`src/rtl/alu_pkg.sv`:
```
// Shared definitions for the keypad-driven ALU experiment: controller state
// codes and the opcode map understood by the ALU datapath.
package alu_pkg;

   typedef enum logic [2:0] {
      ST_ENTER_A  = 3'd0,
      ST_ENTER_B  = 3'd1,
      ST_ENTER_OP = 3'd2,
      ST_EXEC     = 3'd3,
      ST_SHOW     = 3'd4
   } state_t;

   localparam logic [3:0] OP_ADD    = 4'h0;
   localparam logic [3:0] OP_SUB    = 4'h1;
   localparam logic [3:0] OP_AND    = 4'h2;
   localparam logic [3:0] OP_OR     = 4'h3;
   localparam logic [3:0] OP_XOR    = 4'h4;
   localparam logic [3:0] OP_NOT    = 4'h5;
   localparam logic [3:0] OP_SHL    = 4'h6;
   localparam logic [3:0] OP_SHR    = 4'h7;
   localparam logic [3:0] OP_INC    = 4'h8;
   localparam logic [3:0] OP_DEC    = 4'h9;
   localparam logic [3:0] OP_PASS_A = 4'hA;
   localparam logic [3:0] OP_PASS_B = 4'hB;

endpackage

```
`src/rtl/hex_shift_reg.sv`:
```
// Hex digit entry register: each load shifts one nibble in at the LSB end and
// drops the top nibble. Also exposes the value it will hold after this edge.
module hex_shift_reg
   import alu_pkg::*;
#(
   parameter int WIDTH = 16
) (
   input  logic             clk,
   input  logic             load,
   input  logic             clr,
   input  logic [3:0]       nibble_in,
   output logic [WIDTH-1:0] q,
   output logic [WIDTH-1:0] nxt
);

   logic [WIDTH-1:0] shifted;

   // A single-nibble register simply takes the new digit.
   if (WIDTH > 4) begin : g_wide
      assign shifted = {q[WIDTH-5:0], nibble_in};
   end else begin : g_narrow
      assign shifted = nibble_in;
   end

   always_comb begin
      nxt = q;
      if (clr) begin
         nxt = '0;
      end else if (load) begin
         nxt = shifted;
      end
   end

   always_ff @(posedge clk) begin
      q <= nxt;
   end

endmodule

```
`src/rtl/alu_entry_ctrl.sv`:
```
// Keypad sequencer for the ALU experiment: collects A, B and opcode, issues a
// single ALU request with timeout, and drives the seven-segment display word.
module alu_entry_ctrl
   import alu_pkg::*;
#(
   parameter int WIDTH   = 16,
   parameter int TIMEOUT = 255
) (
   input  logic             clk,
   input  logic             clr_n,
   input  logic             key_valid,
   input  logic [3:0]       key_code,
   input  logic             enter,
   input  logic             cancel,
   output logic             alu_req,
   input  logic             alu_ack,
   input  logic [WIDTH-1:0] alu_res,
   output logic [WIDTH-1:0] op_a,
   output logic [WIDTH-1:0] op_b,
   output logic [3:0]       alu_op,
   output logic [WIDTH-1:0] result,
   output logic [15:0]      disp,
   output logic [2:0]       state_o,
   output logic             err
);

   localparam logic [15:0] TMO_LAST = 16'(TIMEOUT - 1);

   state_t           state, state_nxt;
   logic [15:0]      cnt, cnt_nxt;
   logic [3:0]       op_nxt;
   logic [WIDTH-1:0] res_nxt, a_nxt, b_nxt;
   logic             err_nxt;
   logic             a_ld, b_ld, f_clr;
   logic [15:0]      disp_nxt;

   function automatic logic [15:0] fit16(input logic [WIDTH-1:0] v);
      logic [31:0] w;
      w = 32'(v);
      return w[15:0];
   endfunction

   hex_shift_reg #(.WIDTH(WIDTH)) u_reg_a (
      .clk       (clk),
      .load      (a_ld),
      .clr       (f_clr | ~clr_n),
      .nibble_in (key_code),
      .q         (op_a),
      .nxt       (a_nxt)
   );

   hex_shift_reg #(.WIDTH(WIDTH)) u_reg_b (
      .clk       (clk),
      .load      (b_ld),
      .clr       (f_clr | ~clr_n),
      .nibble_in (key_code),
      .q         (op_b),
      .nxt       (b_nxt)
   );

   always_comb begin
      state_nxt = state;
      cnt_nxt   = '0;
      op_nxt    = alu_op;
      res_nxt   = result;
      err_nxt   = err;
      a_ld      = 1'b0;
      b_ld      = 1'b0;
      f_clr     = 1'b0;
      if (cancel) begin
         state_nxt = ST_ENTER_A;
         f_clr     = 1'b1;
         op_nxt    = '0;
         res_nxt   = '0;
         err_nxt   = 1'b0;
      end else begin
         case (state)
            ST_ENTER_A: begin
               if (enter)          state_nxt = ST_ENTER_B;
               else if (key_valid) a_ld      = 1'b1;
            end
            ST_ENTER_B: begin
               if (enter)          state_nxt = ST_ENTER_OP;
               else if (key_valid) b_ld      = 1'b1;
            end
            ST_ENTER_OP: begin
               if (enter)          state_nxt = ST_EXEC;
               else if (key_valid) op_nxt    = key_code;
            end
            ST_EXEC: begin
               // An ack arriving on the last allowed cycle still counts.
               if (alu_ack) begin
                  res_nxt   = alu_res;
                  state_nxt = ST_SHOW;
               end else if (cnt == TMO_LAST) begin
                  err_nxt   = 1'b1;
                  state_nxt = ST_SHOW;
               end else begin
                  cnt_nxt   = cnt + 16'd1;
               end
            end
            ST_SHOW: begin
               if (enter) begin
                  state_nxt = ST_ENTER_A;
                  f_clr     = 1'b1;
                  op_nxt    = '0;
                  err_nxt   = 1'b0;
               end
            end
            default: state_nxt = ST_ENTER_A;
         endcase
      end
   end

   // Display follows the values the registers are about to take.
   always_comb begin
      disp_nxt = '0;
      case (state_nxt)
         ST_ENTER_A:  disp_nxt = fit16(a_nxt);
         ST_ENTER_B:  disp_nxt = fit16(b_nxt);
         ST_ENTER_OP: disp_nxt = {12'h000, op_nxt};
         ST_SHOW:     disp_nxt = fit16(res_nxt);
         default:     disp_nxt = '0;
      endcase
   end

   always_ff @(posedge clk) begin
      if (!clr_n) begin
         state  <= ST_ENTER_A;
         cnt    <= '0;
         alu_op <= '0;
         result <= '0;
         err    <= 1'b0;
         disp   <= '0;
      end else begin
         state  <= state_nxt;
         cnt    <= cnt_nxt;
         alu_op <= op_nxt;
         result <= res_nxt;
         err    <= err_nxt;
         disp   <= disp_nxt;
      end
   end

   assign alu_req = (state == ST_EXEC);
   assign state_o = state;

endmodule

```
`config.mk`:
```
export PLATFORM = ihp-sg13g2
export DESIGN_NAME = alu_entry_ctrl
export DESIGN_NICKNAME = d
export VERILOG_FILES = /design/src/rtl/alu_pkg.sv /design/src/rtl/hex_shift_reg.sv /design/src/rtl/alu_entry_ctrl.sv
export SDC_FILE = /design/constraint.sdc
export NUM_CORES = 1
export LEC_CHECK = 0
export BUFFER_PORTS_ARGS = -buffer_cell sg13g2_buf_2
export CORE_ASPECT_RATIO = 2
export CORE_MARGIN = 30
export CORE_UTILIZATION = 24
export DETAILED_ROUTE_END_ITERATION = 6
export GPL_TIMING_DRIVEN = 0
export HOLD_SLACK_MARGIN = 0.03
export PLACE_DENSITY = 0.54
export SYNTH_ARGS = -nofsm -noshare
export SYNTH_HDL_FRONTEND = slang
export SYNTH_SLANG_ARGS = --single-unit
```
`constraint.sdc`:
```
create_clock -name clk -period 1.3 [get_ports clk]
set_input_delay 0.26 -clock clk [delete_from_list [all_inputs] [get_ports clk]]
set_output_delay 0.26 -clock clk [all_outputs]
set_load 0.005 [all_outputs]
```
* Yosys cells after proc, flatten, opt, wreduce, memory -nomap -nowiden
Cells that the tools add are included.
Operators by class: multipliers 0, equality and inequality tests 11, muxes and demuxes 34, div/mod/pow operators 0, reduce and logical (&&, ||, !) cells 6, add/subtract/negate cells 1, shifts and indexed selects 0, bitwise gates (word level) 3, $lt $le $gt $ge 0
Operator list (count):
- two-way mux 16 bit | 7
- case mux 16 bit (4 select lines) | 1
- two-way mux 3 bit | 7
- adder 16 x 1 -> 16 bit (second input constant) | 1
- == test 16 x 8 -> 1 bit (second input constant) | 1
- two-way mux 4 bit | 4
- case mux 3 bit (5 select lines) | 1
- two-way mux 1 bit | 12
- == test 3 x 2 -> 1 bit (second input constant) | 3
- case mux 4 bit (2 select lines) | 1
- == test 3 x 1 -> 1 bit (second input constant) | 2
- == test 3 bit (second input constant) | 2
- zero test 3 bit | 2
- OR reduction 5 bit | 1
- inequality test 2 bit (second input constant) | 2
- AND reduction 4 bit | 1
- inequality test 2 x 1 -> 1 bit (second input constant) | 1
- inverter 1 bit | 2
- case mux 1 bit (2 select lines) | 1
- nonzero test 2 bit | 1
- OR reduction 2 bit | 1
- bitwise OR 1 bit | 1
Word-level totals: bits in writable memories 0, bits in latches 0, bits of input ports 26, flip-flop bits (word level) 88, ROM bits 0, logic and storage cells 63, memories kept 0, output and inout port bits 73

* Depth between registers and ports, before layout
Gate-level depths: netlist of the first run.
depth after elaboration 7, gate-level depth with buffers 10, depth with buffers taken out 6

* Hierarchy
From an unflattened synthesis of the first run, not the netlist that was laid out.
Second synthesis, totals: cells, all modules 420, area, all modules 7874.0 µm²
Modules (own cells, without submodules):
- alu_entry_ctrl | instances 1, seq. area each 2743.4 µm², area an instance 5210.5 µm², cells each 282
- hex_shift_reg | instances 2, seq. area each 783.8 µm², area an instance 1331.8 µm², cells each 69

* Worst setup path before layout of the first run
Ideal clock, no wire load.
path type in2reg, start in enter, end reg disp[10], arrival time 1.113 ns, stages 9, setup slack 0.064 ns, data required time 1.178 ns, buffers on the path 3, cells stage by stage buf_2 -> nor2b_2 -> nand4_1 -> buf_4 -> buf_4 -> mux2_1 -> and2_1 -> a22oi_1 -> a21oi_2
On the way: longest elaborated chain between the ends 6, elaborated cells on any way between the ends 24
Ends and longest elaborated chain:
- from (decl) | RTL line alu_entry_ctrl.sv:13 | input logic enter,
- two-way mux 1 bit (on tied branches) | RTL line alu_entry_ctrl.sv:83, alu_entry_ctrl.sv:103
- two-way mux 1 bit | RTL line alu_entry_ctrl.sv:77 | case (state)
- two-way mux 1 bit | RTL line alu_entry_ctrl.sv:70 | if (cancel) begin
- two-way mux 16 bit / bitwise OR 1 bit (equally long branches) | RTL line hex_shift_reg.sv:29, alu_entry_ctrl.sv:46
- two-way mux 16 bit * | RTL line hex_shift_reg.sv:27 | if (clr) begin
- named net a_nxt[10] | RTL line alu_entry_ctrl.sv:32 | logic [WIDTH-1:0] res_nxt, a_nxt, b_nxt;
- case mux 16 bit (4 select lines) * | RTL line alu_entry_ctrl.sv:118 | case (state_nxt)
- to (signal assigned) | RTL line alu_entry_ctrl.sv:141 | disp <= disp_nxt;
- to (decl) | RTL line alu_entry_ctrl.sv:22 | output logic [15:0] disp,
The timed path passes the listed nets; every way through them passes the cells marked *. A chain may end at the register's enable or synchronous reset.

* Final worst setup path of the first run
start reg state[2] (netlist: state_o[2]), end reg disp[12]
On the way: longest elaborated chain between the ends 6, elaborated cells on any way between the ends 31
Ends and longest elaborated chain:
- from (decl) | RTL line alu_entry_ctrl.sv:29 | state_t state, state_nxt;
- from (signal assigned) | RTL line alu_entry_ctrl.sv:136 | state <= state_nxt;
- == test 3 bit / zero test 3 bit (equally long branches) | RTL line alu_entry_ctrl.sv:77
- two-way mux 1 bit | RTL line alu_entry_ctrl.sv:77
- two-way mux 1 bit | RTL line alu_entry_ctrl.sv:70
- bitwise OR 1 bit / two-way mux 16 bit (equally long branches) | RTL line alu_entry_ctrl.sv:46, hex_shift_reg.sv:29
- two-way mux 16 bit * | RTL line hex_shift_reg.sv:27
- named net a_nxt[12] | RTL line alu_entry_ctrl.sv:32
- case mux 16 bit (4 select lines) * | RTL line alu_entry_ctrl.sv:118
Marked as above.

==> results by stage, run 1 <==
Outcome:
- The run finished, with violations left.
- The final reports fail on fanout limit, setup timing.

Synth:
- In this run, synthesis produced a sequential element count of 88.
- The number of warnings printed during yosys synthesis is 1.
- The netlist area before placement is 0.00761 mm².
- The instance count of the mapped netlist is 378.
- For this run, the leading register cell type out of synthesis is dfrbpq_1.
- A synthesized cell averages 20.1 µm².
- The number of distinct library cell variants in the gate-level netlist after synthesis is 33.
- Summing the sequential cell areas from Yosys gives 56.7% of the chip area.

Critical path:
- The startpoint identified for the worst register-to-register timing path is state_o[2]$_SDFF_PN0_.
- The count of cells along the worst register-to-register path is 10.
- Among the stages of the critical path, the cell type that occurs most often is buf_8.
- The endpoint arrival time on the critical path is 1570 ps.
- The type of the worst setup path is reg -> reg.
- In this run the worst path has a maximum fanout of 8.
- For this design, the slowest cell found on the critical path is a22oi_1.
- The worst flop-to-flop path endpoint is disp[12]$_SDFF_PN0_.
- The most critical setup path has its startpoint at state_o[2]$_SDFF_PN0_.
- In this run the register-to-register setup slack is -90 ps.
- The worst setup path is launched from a flip-flop.
- Traced cell by cell, the critical path runs through buf_8 -> nor2_2 -> nand4_1 -> buf_4 -> buf_8 -> buf_16 -> mux2_1 -> and2_1 -> a22oi_1 -> a21oi_2.
- STA puts the critical path data required time at 1470 ps.
- The most critical setup path has its endpoint at disp[12]$_SDFF_PN0_.
- STA classifies the critical path endpoint as a flip-flop.
- The maximum single-stage delay on the critical path is 220 ps.

Cells and area:
- The area growth from synthesis to final layout is 45.5%.
- The leading cell type in the layout, fill and taps excluded is buf_2.
- The post-layout net count is 687.
- The number of antenna diodes in the final layout is 0.
- The register area is 0.00433 mm².
- The finished layout holds 667 standard cells, fillers aside.
- Of the cells placed in the final design, the portion with a size suffix greater than 1 is 30.1%.
- The filler cells instantiated in the layout total 1,993.
- Leaving out fill and tap cells, the most frequent cells in the layout are buf_2, tiehi, dfrbpq_1, buf_1, and2_1.
- The final core utilization is 35.4%.
- In the final layout, the multi-input gates occupy 0.00306 mm².

Timing:
- Setup repair after global routing could not meet its margin everywhere.
- The max-fanout violation count is 1.
- Setup violations remaining at the end of the flow were counted as 9.
- The worst pin sits at a relative slew slack of 86.5%.
- Timing would allow up to 719 MHz.
- The final clock skew is 7.20 ps.
- In the finished design, the share of the clock period the worst path needs comes to 107%.
- For the pin with the worst max-slew slack, the measured transition is 338 ps.
- The count of endpoints failing hold in the final timing report is 0.
- Once routing completed, OpenROAD measured the worst setup slack at -91.2 ps.
- The max-slew violation count was 0.
- The post-layout minimum cycle time is 1390 ps.

Route:
- The first-iteration detailed-routing DRC count is 203.
- The routed wire length per instance is 30.7 µm.
- The per-cell via count in the routed design is 5.21.
- Wires add up to 20,500 µm.
- Wire segments on Metal4 add up to 372 µm in the final route.
- The remaining antenna violation count is 0.
- The first detailed-routing pass ran for 4 iterations.
- Summing over every cut layer, the via total after detailed routing is 3,478.
- The post-route Metal2 wirelength is 12,000 µm.
- The total Metal3 wirelength after detailed routing is 8120 µm.
- In the routed design, unresolved DRC markers number 0.

Placement:
- Routability-driven placement finished with a final weighted congestion of 0.533.
- The HPWL after detailed placement is 16,200 µm.
- Including well taps, the total number of placed cells is 577.
- The count of port buffers added during placement is 97.

Min path:
- The worst hold path passes through 3 cells.
- The beginning of the worst hold path is clr_n.
- The worst hold path belongs to the class in -> reg.

Clock tree:
- The clock-pin slew of the registers on the worst-case setup and hold paths is 30 ps.
- In this run the number of H-tree levels came out at 4.
- The CTS root buffer is buf_8.
- The total CTS buffers is 17.
- Counting every sink on the clock net gives 88.
- TritonCTS built the clock tree.
- For the worst-skew pair, the clock arrives at the later sink with an insertion delay of 300 ps.
- The clock passes through at most 2 buffers.

Global routing:
- The total overflow left after global routing is 0.
- The first global-routing pass estimated 28,700 µm of wire.
- For this run, the total global-route usage over all layers was measured as 4.73%.
- The number of antenna violations at the first check in global routing is 0.
- The via count of the first global-routing pass was 3,558.
- The pin count of the biggest net entering global routing is 17.

Power:
- The worst-case vdd ir drop is 15,100 µV.
- Summed over all cells, the static leakage comes to 1340 nW.
- Dividing total power by cell area gives a power density of 601 mW/mm².

Die:
- For this design the top-level I/O count stands at 99.
- The area of the placeable core is 0.0313 mm².
- The initial standard-cell utilization of the core is 24.3%.
- The tap cell count is 0.
- In this run the horizontal extent of the chip is 186 µm.
- The height of the die is 312 µm.
- The floorplan row count is 66.
- The die covers 0.0580 mm².

Run:
- The tool flagged a number of max-cap violations equal to 0.
kinds of logic (layout without fill, tap and decap cells):
family          count (synthesis)  after routing  share of synthesized area (%)
buf+inv                        31            233                           3.96
mux                            52             52                           12.4
flops                          88             88                           56.7
compound gates                 50             50                           7.43
other cells                     1             88                         0.0954
simple gates                  140            140                           16.4
xor+xnor                       16             16                           3.05
Yosys cell counts (all sizes together) (7+ instances only):
library cell	n	share of area [%]
xor2	10	1.9
inv	8	0.57
a22oi	13	1.9
and2	59	7.0
buf	23	3.4
mux2	52	12
dfrbpq	88	57
nor2	23	2.2
nand4	7	1.0
nand2	23	2.2
nor2b	9	1.2
a21oi	28	4.1
critical path: cells and delay by family, from the launching register on:
kind	cells	cell delay [ps]
AO/OA/AOI/OAI	2	330
buffers and inverters	4	350
flip-flops	1	190
multiplexers	1	120
AND/OR/NAND/NOR	3	290
per-layer routing:
metal | vias to the layer above | global-route usage (%) | part of all wire, %
Metal5 | - | 0 | 0.073
Metal4 | 3 | 0.248 | 1.8
Metal3 | 60 | 6.75 | 40
Metal2 | 1565 | 12.5 | 58
Metal1 | 1850 | - | -
state kept, by name (all words and copies together), names as in the netlist:
register and count:
u_reg_b.q 16, result 16, disp 16, u_reg_a.q 16, state_o 3, cnt 16
alu_op 4, err 1
final cells by class:
type | instances | area share, %
clock buffers | 17 | 6.77
clock inverters | 8 | 0.394
tie cells | 88 | 5.77
inverters | 8 | 0.426
multi-input cells | 258 | 27.6
plain buffers | 16 | 2.69
repair buffers | 184 | 17.2
flip-flops and latches | 88 | 39.1
stage by stage:
stage	setup slack, ps	hold slack (ps)	instance area, µm²	setup TNS, ps	power, mW
after floorplan	64.4	269	8240	0	3.81
after global placement	-314	290	9120	-7610	3.87
after detailed placement	-531	296	9230	-19470	3.88
after CTS	-92.7	190	10600	-616	6.69
after global routing	-142	228	11100	-1680	6.85
final	-91.2	245	11100	-438	6.65
report_power, final:
| part | switching [mW] | internal [mW] |
|---|---|---|
| combinational | 0.125 | 0.109 |
| clock | 0.883 | 1.86 |
| sequential | 0.00290 | 3.67 |
| total | 1.01 | 5.64 |
worst min path at each step:
stage,to
floorplan,err$_SDFFE_PP0P_
global placement,err$_SDFFE_PP0P_
detailed placement,err$_SDFFE_PP0P_
CTS,err$_SDFFE_PP0P_
global route,result[2]$_SDFF_PN0_
finish,result[0]$_SDFF_PN0_
what timing repair did:
action | in CTS | in global routing
cloned | 0 | 0
pin swaps | 24 | 29
endpoints found under the setup margin | 68 | 50
hold buffers | 0 | 0
setup buffers | 34 | 41
resized for setup | 63 | 32
Note: power is estimated with default switching activity, not from simulation.
==> run 2: changes to the inputs <==
--- a/config.mk
+++ b/config.mk
@@ -5,14 +5,14 @@
 export SDC_FILE = /design/constraint.sdc
 export NUM_CORES = 1
 export LEC_CHECK = 0
-export BUFFER_PORTS_ARGS = -buffer_cell sg13g2_buf_2
 export CORE_ASPECT_RATIO = 2
 export CORE_MARGIN = 30
 export CORE_UTILIZATION = 24
 export DETAILED_ROUTE_END_ITERATION = 6
+export DONT_BUFFER_PORTS = 1
 export GPL_TIMING_DRIVEN = 0
 export HOLD_SLACK_MARGIN = 0.03
-export PLACE_DENSITY = 0.54
+export PLACE_DENSITY = 0.5
 export SYNTH_ARGS = -nofsm -noshare
 export SYNTH_HDL_FRONTEND = slang
 export SYNTH_SLANG_ARGS = --single-unit
==> run 2 against run 1 <==
Net effect: the flow still finishes with violations (fanout limit, setup timing); clock power about the same; cell count decreased by 13%; wire length decreased by 2.3%; combinational power decreased by 13%; total power decreased by 0.27%; largest cell class unchanged; highest routed layer is now Metal4.
==> results by stage, run 2 (synthesis gave the netlist of run 1 again) <==
Outcome:
- Run status: complete, but fails checks (unchanged).
- Violations in the final reports: fanout limit, setup timing (unchanged).

Cells and area:
- The non-filler instance count after layout is 580 (was 667).
- The post-layout net count is 600 (was 687).
- The count of inserted antenna diode cells was 0 (unchanged).
- Most used cells in the layout excluding fill and tap cells: tiehi, dfrbpq_1, buf_1, and2_1, mux2_1 (was buf_2, tiehi, dfrbpq_1, buf_1, and2_1).
- The leading cell type in the layout, fill and taps excluded is tiehi (was buf_2).
- The area growth from synthesis to final layout came to 36.9% (was 45.5%).
- The count of filler cells inserted in the layout is 2,015 (was 1,993).
- The share of post-route cells with drive strength above 1 is 19.3% (was 30.1%).
- The final instance area is 0.0104 mm² (was 0.0111 mm²).

Global routing:
- The pin count of the biggest net entering global routing was 17 (unchanged).
- The via count of the first global-routing pass was 3,147 (was 3,558).
- The global routing usage summed across all routing layers is 4.59% (was 4.73%).
- The global-route wire length before repair was 27,300 µm (was 28,700 µm).
- The residual overflow from global routing is 0 (unchanged).
- The number of antenna violations at the first check in global routing is 0 (unchanged).

Route:
- The total detailed-routing wirelength is 20,000 µm (was 20,500 µm).
- The per-cell via count in the routed design is 5.51 (was 5.21).
- The routed wire length per instance is 34.5 µm (was 30.7 µm).
- The remaining antenna violation count is 0 (unchanged).
- The final routed DRC violation total came to 0 (unchanged).
- The first-iteration detailed-routing DRC count was 175 (was 203).
- The total number of vias is 3,197 (was 3,478).
- The number of iterations in the first detailed-routing pass came to 4 (unchanged).

Critical path:
- The worst-path maximum fanout came to 8 (unchanged).
- The kind of launch point of the worst setup path is a flip-flop (unchanged).
- The type of the worst setup path is reg -> reg (unchanged).
- The endpoint class of the critical path is a flip-flop (unchanged).
- Cell Chain, Critical Path: buf_8 -> buf_16 -> nor2_2 -> nand4_1 -> buf_4 -> buf_8 -> buf_16 -> buf_8 -> mux2_1 -> and2_1 -> a22oi_1 -> a21oi_2 (was buf_8 -> nor2_2 -> nand4_1 -> buf_4 -> buf_8 -> buf_16 -> mux2_1 -> and2_1 -> a22oi_1 -> a21oi_2).
- The endpoint arrival time on the critical path came to 1740 ps (was 1570 ps).
- The kind of cell adding the most delay to the critical path is buffers and inverters (unchanged).
- The most numerous cell on the critical path is buf_8 (unchanged).
- The maximum single-stage delay on the critical path was 200 ps (was 220 ps).
- The endpoint required time on the critical path is 1490 ps (was 1470 ps).
- The slowest library cell on the worst path is dfrbpq_2 (was a22oi_1).
- The count of buffering cells on the critical path with inverters included is 6 (was 4).

Placement:
- The cell total after placement is 480 (was 577).
- The count of port buffers added during placement is 0 (was 97).
- The final weighted congestion in routability-driven placement is 0.510 (was 0.533).
- The total placed instance area was 0.00835 mm² (was 0.00923 mm²).
- The HPWL after detailed placement is 15,500 µm (was 16,200 µm).

Power:
- The power density of the placed cells came to 637 mW/mm² (was 601 mW/mm²).
- The worst-case vdd ir drop was 8530 µV (was 15,100 µV).
- The reported leakage power is 1370 nW (was 1340 nW).

Timing:
- The final clock skew is 20.5 ps (was 7.20 ps).
- The post-layout minimum cycle time is 1550 ps (was 1390 ps).
- The final number of setup-violating endpoints is 28 (was 9).
- The maximum operating frequency was 645 MHz (was 719 MHz).
- The post-route clock period utilization is 119% (was 107%).
- RSZ-0062 raised after global routing: true (unchanged).
- The transition at the pin with the smallest max-transition slack came to 307 ps (was 338 ps).
- The count of endpoints failing hold in the final timing report came to 0 (unchanged).
- The max-fanout violation count is 1 (unchanged).
- The final setup slack of the worst path is -250 ps (was -91.2 ps).
- The max-slew violation count is 0 (unchanged).
- The relative slew slack is 87.8% (was 86.5%).

Die:
- The floorplan row count is 66 (unchanged).
- The initial standard-cell utilization of the core is 24.3% (unchanged).
- The I/O pin count is 99 (unchanged).
- The height of the die is 312 µm (unchanged).
- The tap cell count came to 0 (unchanged).
- The area of the placeable core is 0.0313 mm² (unchanged).
- The die extent in x is 186 µm (unchanged).
- The full die area came to 0.0580 mm² (unchanged).

Clock tree:
- The TritonCTS clock tree is built (unchanged).
- The clock-pin slew of the registers on the worst-case setup and hold paths is 30 ps (about the same).
- The maximum clock path buffer count is 2 (unchanged).
- The total CTS buffers is 17 (unchanged).
- The clock net sink count came to 88 (unchanged).
- The CTS root buffer is buf_8 (unchanged).
- The H-tree depth is 4 (unchanged).
- The clock insertion delay at the later pin of the skew report is 310 ps (was 300 ps).
- The number of hold buffers added after CTS is 0 (unchanged).

Min path:
- The worst min-delay path category is in -> reg (unchanged).

Run:
- The max-capacitance violation count is 0 (unchanged).
-- run 2: worst paths after layout --
| kind | cells past startpoint | slack (ps) | end | from |
|---|---|---|---|---|
| setup / recovery | 12 | -250 | disp[7]$_SDFF_PN0_ | state_o[2]$_SDFF_PN0_ |
| hold / removal | 2 | 120 | state_o[0]$_SDFF_PN0_ | clr_n |
| setup reg to reg | 12 | -250 | disp[7]$_SDFF_PN0_ | state_o[2]$_SDFF_PN0_ |
| hold reg to reg | 1 | 300 | cnt[0]$_SDFF_PP0_ | cnt[0]$_SDFF_PP0_ |
-- run 2: through the flow --
| stage | setup TNS [ps] | power [mW] | utilization, % | setup WS (ps) | hold WS [ps] |
|---|---|---|---|---|---|
| 5_1_grt | -6260 | 6.84 | 33.3 | -317 | 46.4 |
| 3_5_place_dp | -26660 | 3.85 | 26.7 | -657 | 331 |
| 2_1_floorplan | 0 | 3.81 | - | 64.4 | 269 |
| 4_1_cts | -2180 | 6.67 | 31.3 | -195 | 112 |
| 3_3_place_gp | -10870 | 3.84 | 26.4 | -334 | 322 |
| 6_report | -3230 | 6.64 | 33.3 | -250 | 123 |
-- run 2: layout make-up --
class	count	area (µm²)	area share (%)
plain buffers	17	303	2.91
clock inverters	8	43.5	0.418
clock buffers	17	749	7.19
flip-flops and latches	88	4330	41.6
repair buffers	96	1240	11.9
tie cells	88	639	6.13
inverters	8	50.8	0.488
multi-input cells	258	3060	29.4
-- run 2: timing repair --
action | CTS | global route
setup buffers | 45 | 43
pin swaps | 38 | 40
endpoints found under the setup margin | 78 | 59
gates resized for setup | 52 | 53
-- run 2: routing by layer --
layer / vias up / track usage, % / wire [µm]
Metal1: 1675 / - / -
Metal2: 1471 / 12.1 / 11400
Metal3: 51 / 6.61 / 8070
Metal4: 0 / 0.143 / 512
Metal5: - / 0 / 0
-- run 2: power breakdown --
group	switching [mW]	internal [mW]	total, mW
sequential	0.00459	3.67	3.68
clock	0.890	1.86	2.75
combinational	0.112	0.0933	0.205
-- run 2: worst register-to-register path: stages, from the launching register on --
cell	delay [ps]
dfrbpq_2	200
buf_8	90
buf_16	70
nor2_2	90
nand4_1	160
buf_4	140
buf_8	90
buf_16	80
buf_8	70
mux2_1	120
and2_1	90
a22oi_1	170
a21oi_2	90
==> run 3: changes to the inputs <==
--- a/config.mk
+++ b/config.mk
@@ -5,12 +5,12 @@
 export SDC_FILE = /design/constraint.sdc
 export NUM_CORES = 1
 export LEC_CHECK = 0
+export ABC_AREA = 1
 export CORE_ASPECT_RATIO = 2
 export CORE_MARGIN = 30
 export CORE_UTILIZATION = 24
 export DETAILED_ROUTE_END_ITERATION = 6
 export DONT_BUFFER_PORTS = 1
-export GPL_TIMING_DRIVEN = 0
 export HOLD_SLACK_MARGIN = 0.03
 export PLACE_DENSITY = 0.5
 export SYNTH_ARGS = -nofsm -noshare
==> run 3 against run 2 <==
Net effect: the run still ends with fanout limit, setup timing unresolved; maximum frequency rose by 16%; sequential power barely moved; non-clock buffer count rose by 38; synthesized cell count rose by 39%; clock skew fell by 16 ps; clock power barely moved; sequential share of layout area fell by 2.6 points; flip-flop and latch count did not move; global-route usage rose by 0.19 points; die area rose by 5.5%.
==> results by stage, run 3 <==
Outcome:
- Run status: complete, but fails checks (unchanged).
- Violations in the final reports: fanout limit, setup timing (unchanged).

Synth:
- The most numerous cell in the Yosys netlist was dfrbpq_1 (unchanged).
- The post-synthesis sequential element count is 88 (unchanged).
- The cell accounting for the most synthesized area is dfrbpq_1 (unchanged).
- The top flip-flop cell by instance count after synthesis is dfrbpq_1 (unchanged).
- Commonest cells in the netlist: dfrbpq_1, inv_1, a21oi_1 (was dfrbpq_1, and2_1, mux2_1).
- The instance count of the mapped netlist was 527 (was 378).
- Most area-consuming cells after synthesis: dfrbpq_1, a21oi_1, o21ai_1 (was dfrbpq_1, mux2_1, and2_1).
- The proportion of synthesized chip area in sequential cells is 52.7% (was 56.7%).
- The number of warnings printed during yosys synthesis was 1 (unchanged).
- The number of distinct library cell variants in the gate-level netlist after synthesis is 27 (was 33).
- The area share of the largest cell type after synthesis is 52.7% (was 56.7%).
- The mean area per synthesized cell is 15.5 µm² (was 20.1 µm²).
- The netlist area before placement was 0.00818 mm² (was 0.00761 mm²).

Clock tree:
- The total CTS buffers is 17 (unchanged).
- The CTS root buffer is buf_8 (unchanged).
- The TritonCTS clock tree is built (unchanged).
- The clock insertion delay at the later pin of the skew report is 300 ps (was 310 ps).
- The H-tree depth was 4 (unchanged).
- The maximum clock path buffer count is 2 (unchanged).
- The clock net sink count is 88 (unchanged).
- The clock-pin slew of the registers on the worst-case setup and hold paths was 30 ps (about the same).

Timing:
- The final-layout worst hold slack was 51.0 ps (was 123 ps).
- RSZ-0062 raised after global routing: true (unchanged).
- The max-slew violation count is 0 (unchanged).
- The post-route clock period utilization came to 103% (was 119%).
- The sum of negative setup slack is -296 ps (was -3230 ps).
- The transition at the pin with the smallest max-transition slack is 197 ps (was 307 ps).
- The relative slew slack is 92.2% (was 87.8%).
- The final number of setup-violating endpoints was 11 (was 28).
- The post-layout minimum cycle time is 1340 ps (was 1550 ps).
- The final clock skew is 4.08 ps (was 20.5 ps).
- The maximum operating frequency came to 746 MHz (was 645 MHz).
- The max-fanout violation count is 1 (unchanged).
- The count of endpoints failing hold in the final timing report is 0 (unchanged).
- The final setup slack of the worst path is -40.2 ps (was -250 ps).

Placement:
- The post-placement worst setup slack is -148 ps (was -657 ps).
- The count of port buffers added during placement came to 0 (unchanged).
- The HPWL after detailed placement is 18,000 µm (was 15,500 µm).
- The cell total after placement is 717 (was 480).
- The final weighted congestion in routability-driven placement is 0.517 (was 0.510).

Route:
- The first-iteration detailed-routing DRC count is 154 (was 175).
- The per-cell via count in the routed design is 5.11 (was 5.51).
- The final routed DRC violation total is 0 (unchanged).
- The number of iterations in the first detailed-routing pass is 4 (unchanged).
- The remaining antenna violation count came to 0 (unchanged).
- The routed wire length per instance is 28.4 µm (was 34.5 µm).
- The total number of vias was 3,883 (was 3,197).
- The total detailed-routing wirelength was 21,500 µm (was 20,000 µm).

Die:
- The tap cell count is 0 (unchanged).
- The height of the die was 321 µm (was 312 µm).
- The die extent in x is 191 µm (was 186 µm).
- The initial standard-cell utilization of the core is 24.5% (was 24.3%).
- The floorplan row count is 68 (was 66).
- The full die area is 0.0612 mm² (was 0.0580 mm²).
- The I/O pin count came to 99 (unchanged).
- The area of the placeable core is 0.0334 mm² (was 0.0313 mm²).

Min path:
- The worst min-delay path category is in -> reg (unchanged).

Critical path:
- The type of the worst setup path is reg -> reg (unchanged).
- The slowest library cell on the worst path is dfrbpq_1 (was dfrbpq_2).
- The kind of launch point of the worst setup path is a flip-flop (unchanged).
- Cell Chain, Critical Path: inv_2 -> nor2_2 -> nand2_2 -> nor2_2 -> nand2_2 -> nand3_1 -> buf_1 -> nand4_1 -> buf_4 -> buf_1 -> nor2b_1 -> nor2b_2 -> a21oi_2 (was buf_8 -> buf_16 -> nor2_2 -> nand4_1 -> buf_4 -> buf_8 -> buf_16 -> buf_8 -> mux2_1 -> and2_1 -> a22oi_1 -> a21oi_2).
- The endpoint arrival time on the critical path was 1510 ps (was 1740 ps).
- The endpoint required time on the critical path is 1470 ps (was 1490 ps).
- The maximum single-stage delay on the critical path is 190 ps (was 200 ps).
- The endpoint class of the critical path is a flip-flop (unchanged).
- The worst-path maximum fanout is 8 (unchanged).

Power:
- The fraction of power consumed by the clock network is 41.0% (was 41.5%).
- The power density of the placed cells is 602 mW/mm² (was 637 mW/mm²).
- The cell internal power dissipation is 5.65 mW (was 5.63 mW).
- The total net switching power came to 1.03 mW (was 1.01 mW).
- The proportion of power drawn by flip-flops and latches is 55.4% (about the same).
- The switching share of power was 15.4% (was 15.2%).
- The reported leakage power is 1440 nW (was 1370 nW).
- The fraction of power consumed by combinational cells is 3.6% (was 3.1%).
- The worst-case vdd ir drop is 14,900 µV (was 8530 µV).
- The total power of the final layout is 6.68 mW (was 6.64 mW).

Cells and area:
- The share of post-route cells with drive strength above 1 was 21.3% (was 19.3%).
- Most used cells in the layout excluding fill and tap cells: buf_1, tiehi, dfrbpq_1, inv_1, o21ai_1 (was tiehi, dfrbpq_1, buf_1, and2_1, mux2_1).
- The non-filler instance count after layout is 760 (was 580).
- The leading cell type in the layout, fill and taps excluded is buf_1 (was tiehi).
- The area growth from synthesis to final layout came to 35.7% (was 36.9%).
- The post-layout net count was 780 (was 600).
- The count of inserted antenna diode cells is 0 (unchanged).

Run:
- The max-capacitance violation count is 0 (unchanged).

Global routing:
- The residual overflow from global routing is 0 (unchanged).
- The number of antenna violations at the first check in global routing is 0 (unchanged).
- The global routing usage summed across all routing layers is 4.78% (was 4.59%).
- The global-route wire length before repair was 30,100 µm (was 27,300 µm).
- The via count of the first global-routing pass is 3,769 (was 3,147).
- The pin count of the biggest net entering global routing is 19 (was 17).
-- run 3: final timing paths --
kind	slack (ps)	cells past startpoint	endpoint	start
hold reg to reg	320	2	cnt[5]$_SDFF_PP0_	cnt[5]$_SDFF_PP0_
setup / recovery	-40	13	disp[5]$_SDFF_PN0_	cnt[1]$_SDFF_PP0_
setup reg to reg	-40	13	disp[5]$_SDFF_PN0_	cnt[1]$_SDFF_PP0_
hold / removal	50	1	result[4]$_SDFF_PN0_	clr_n
-- run 3: routing by layer --
metal / track usage [%] / wire, µm / vias to the layer above
Metal2: 13.5 / 12800 / 1665
Metal5: 0 / 0 / -
Metal3: 6.32 / 8010 / 72
Metal4: 0.102 / 738 / 0
Metal1: - / - / 2146
-- run 3: kinds of logic (layout without fill, tap and decap cells) --
| logic type | after synthesis | after routing | synth area share, % |
|---|---|---|---|
| flops | 88 | 88 | 52.7 |
| buf+inv | 111 | 257 | 11.1 |
| xor+xnor | 1 | 1 | 0.178 |
| simple gates | 201 | 201 | 21.3 |
| other cells | 1 | 88 | 0.0888 |
| compound gates | 125 | 125 | 14.6 |
-- run 3: what timing repair did --
item	CTS	global route
endpoints found under the setup margin	17	38
setup buffers	6	14
cloned	0	0
hold buffers	0	0
resized for setup	27	64
pin swaps	10	24
-- run 3: critical path: cells and delay by family, from the launching register on --
family / cells / cell delay, ps
simple gates: 8 / 620
buf+inv: 4 / 320
compound gates: 1 / 90
flops: 1 / 190
-- run 3: area by class of cell --
type                    instances  area [µm²]
clock buffers                  17         749
multi-input cells             327        3200
clock inverters                 8        43.5
tie cells                      88         639
inverters                      81         466
flip-flops and latches         88        4320
fillers                      2275       22300
repair buffers                151        1670
-- run 3: metrics by stage --
| step | utilization, % | area (µm²) |
|---|---|---|
| global route | 33.2 | 11100 |
| global placement | 28.9 | 9670 |
| floorplan | - | 8810 |
| finish | 33.2 | 11100 |
| CTS | 31.9 | 10700 |
| detailed placement | 28.9 | 9670 |
-- run 3: power by group through the flow --
| stage | combinational, mW | clock [mW] | sequential [mW] |
|---|---|---|---|
| after floorplan | 0.146 | 0 | 3.73 |
| after global placement | 0.205 | 0 | 3.74 |
| after detailed placement | 0.204 | 0 | 3.74 |
| after CTS | 0.218 | 2.82 | 3.70 |
| after global routing | 0.269 | 2.91 | 3.71 |
| final | 0.242 | 2.74 | 3.70 |
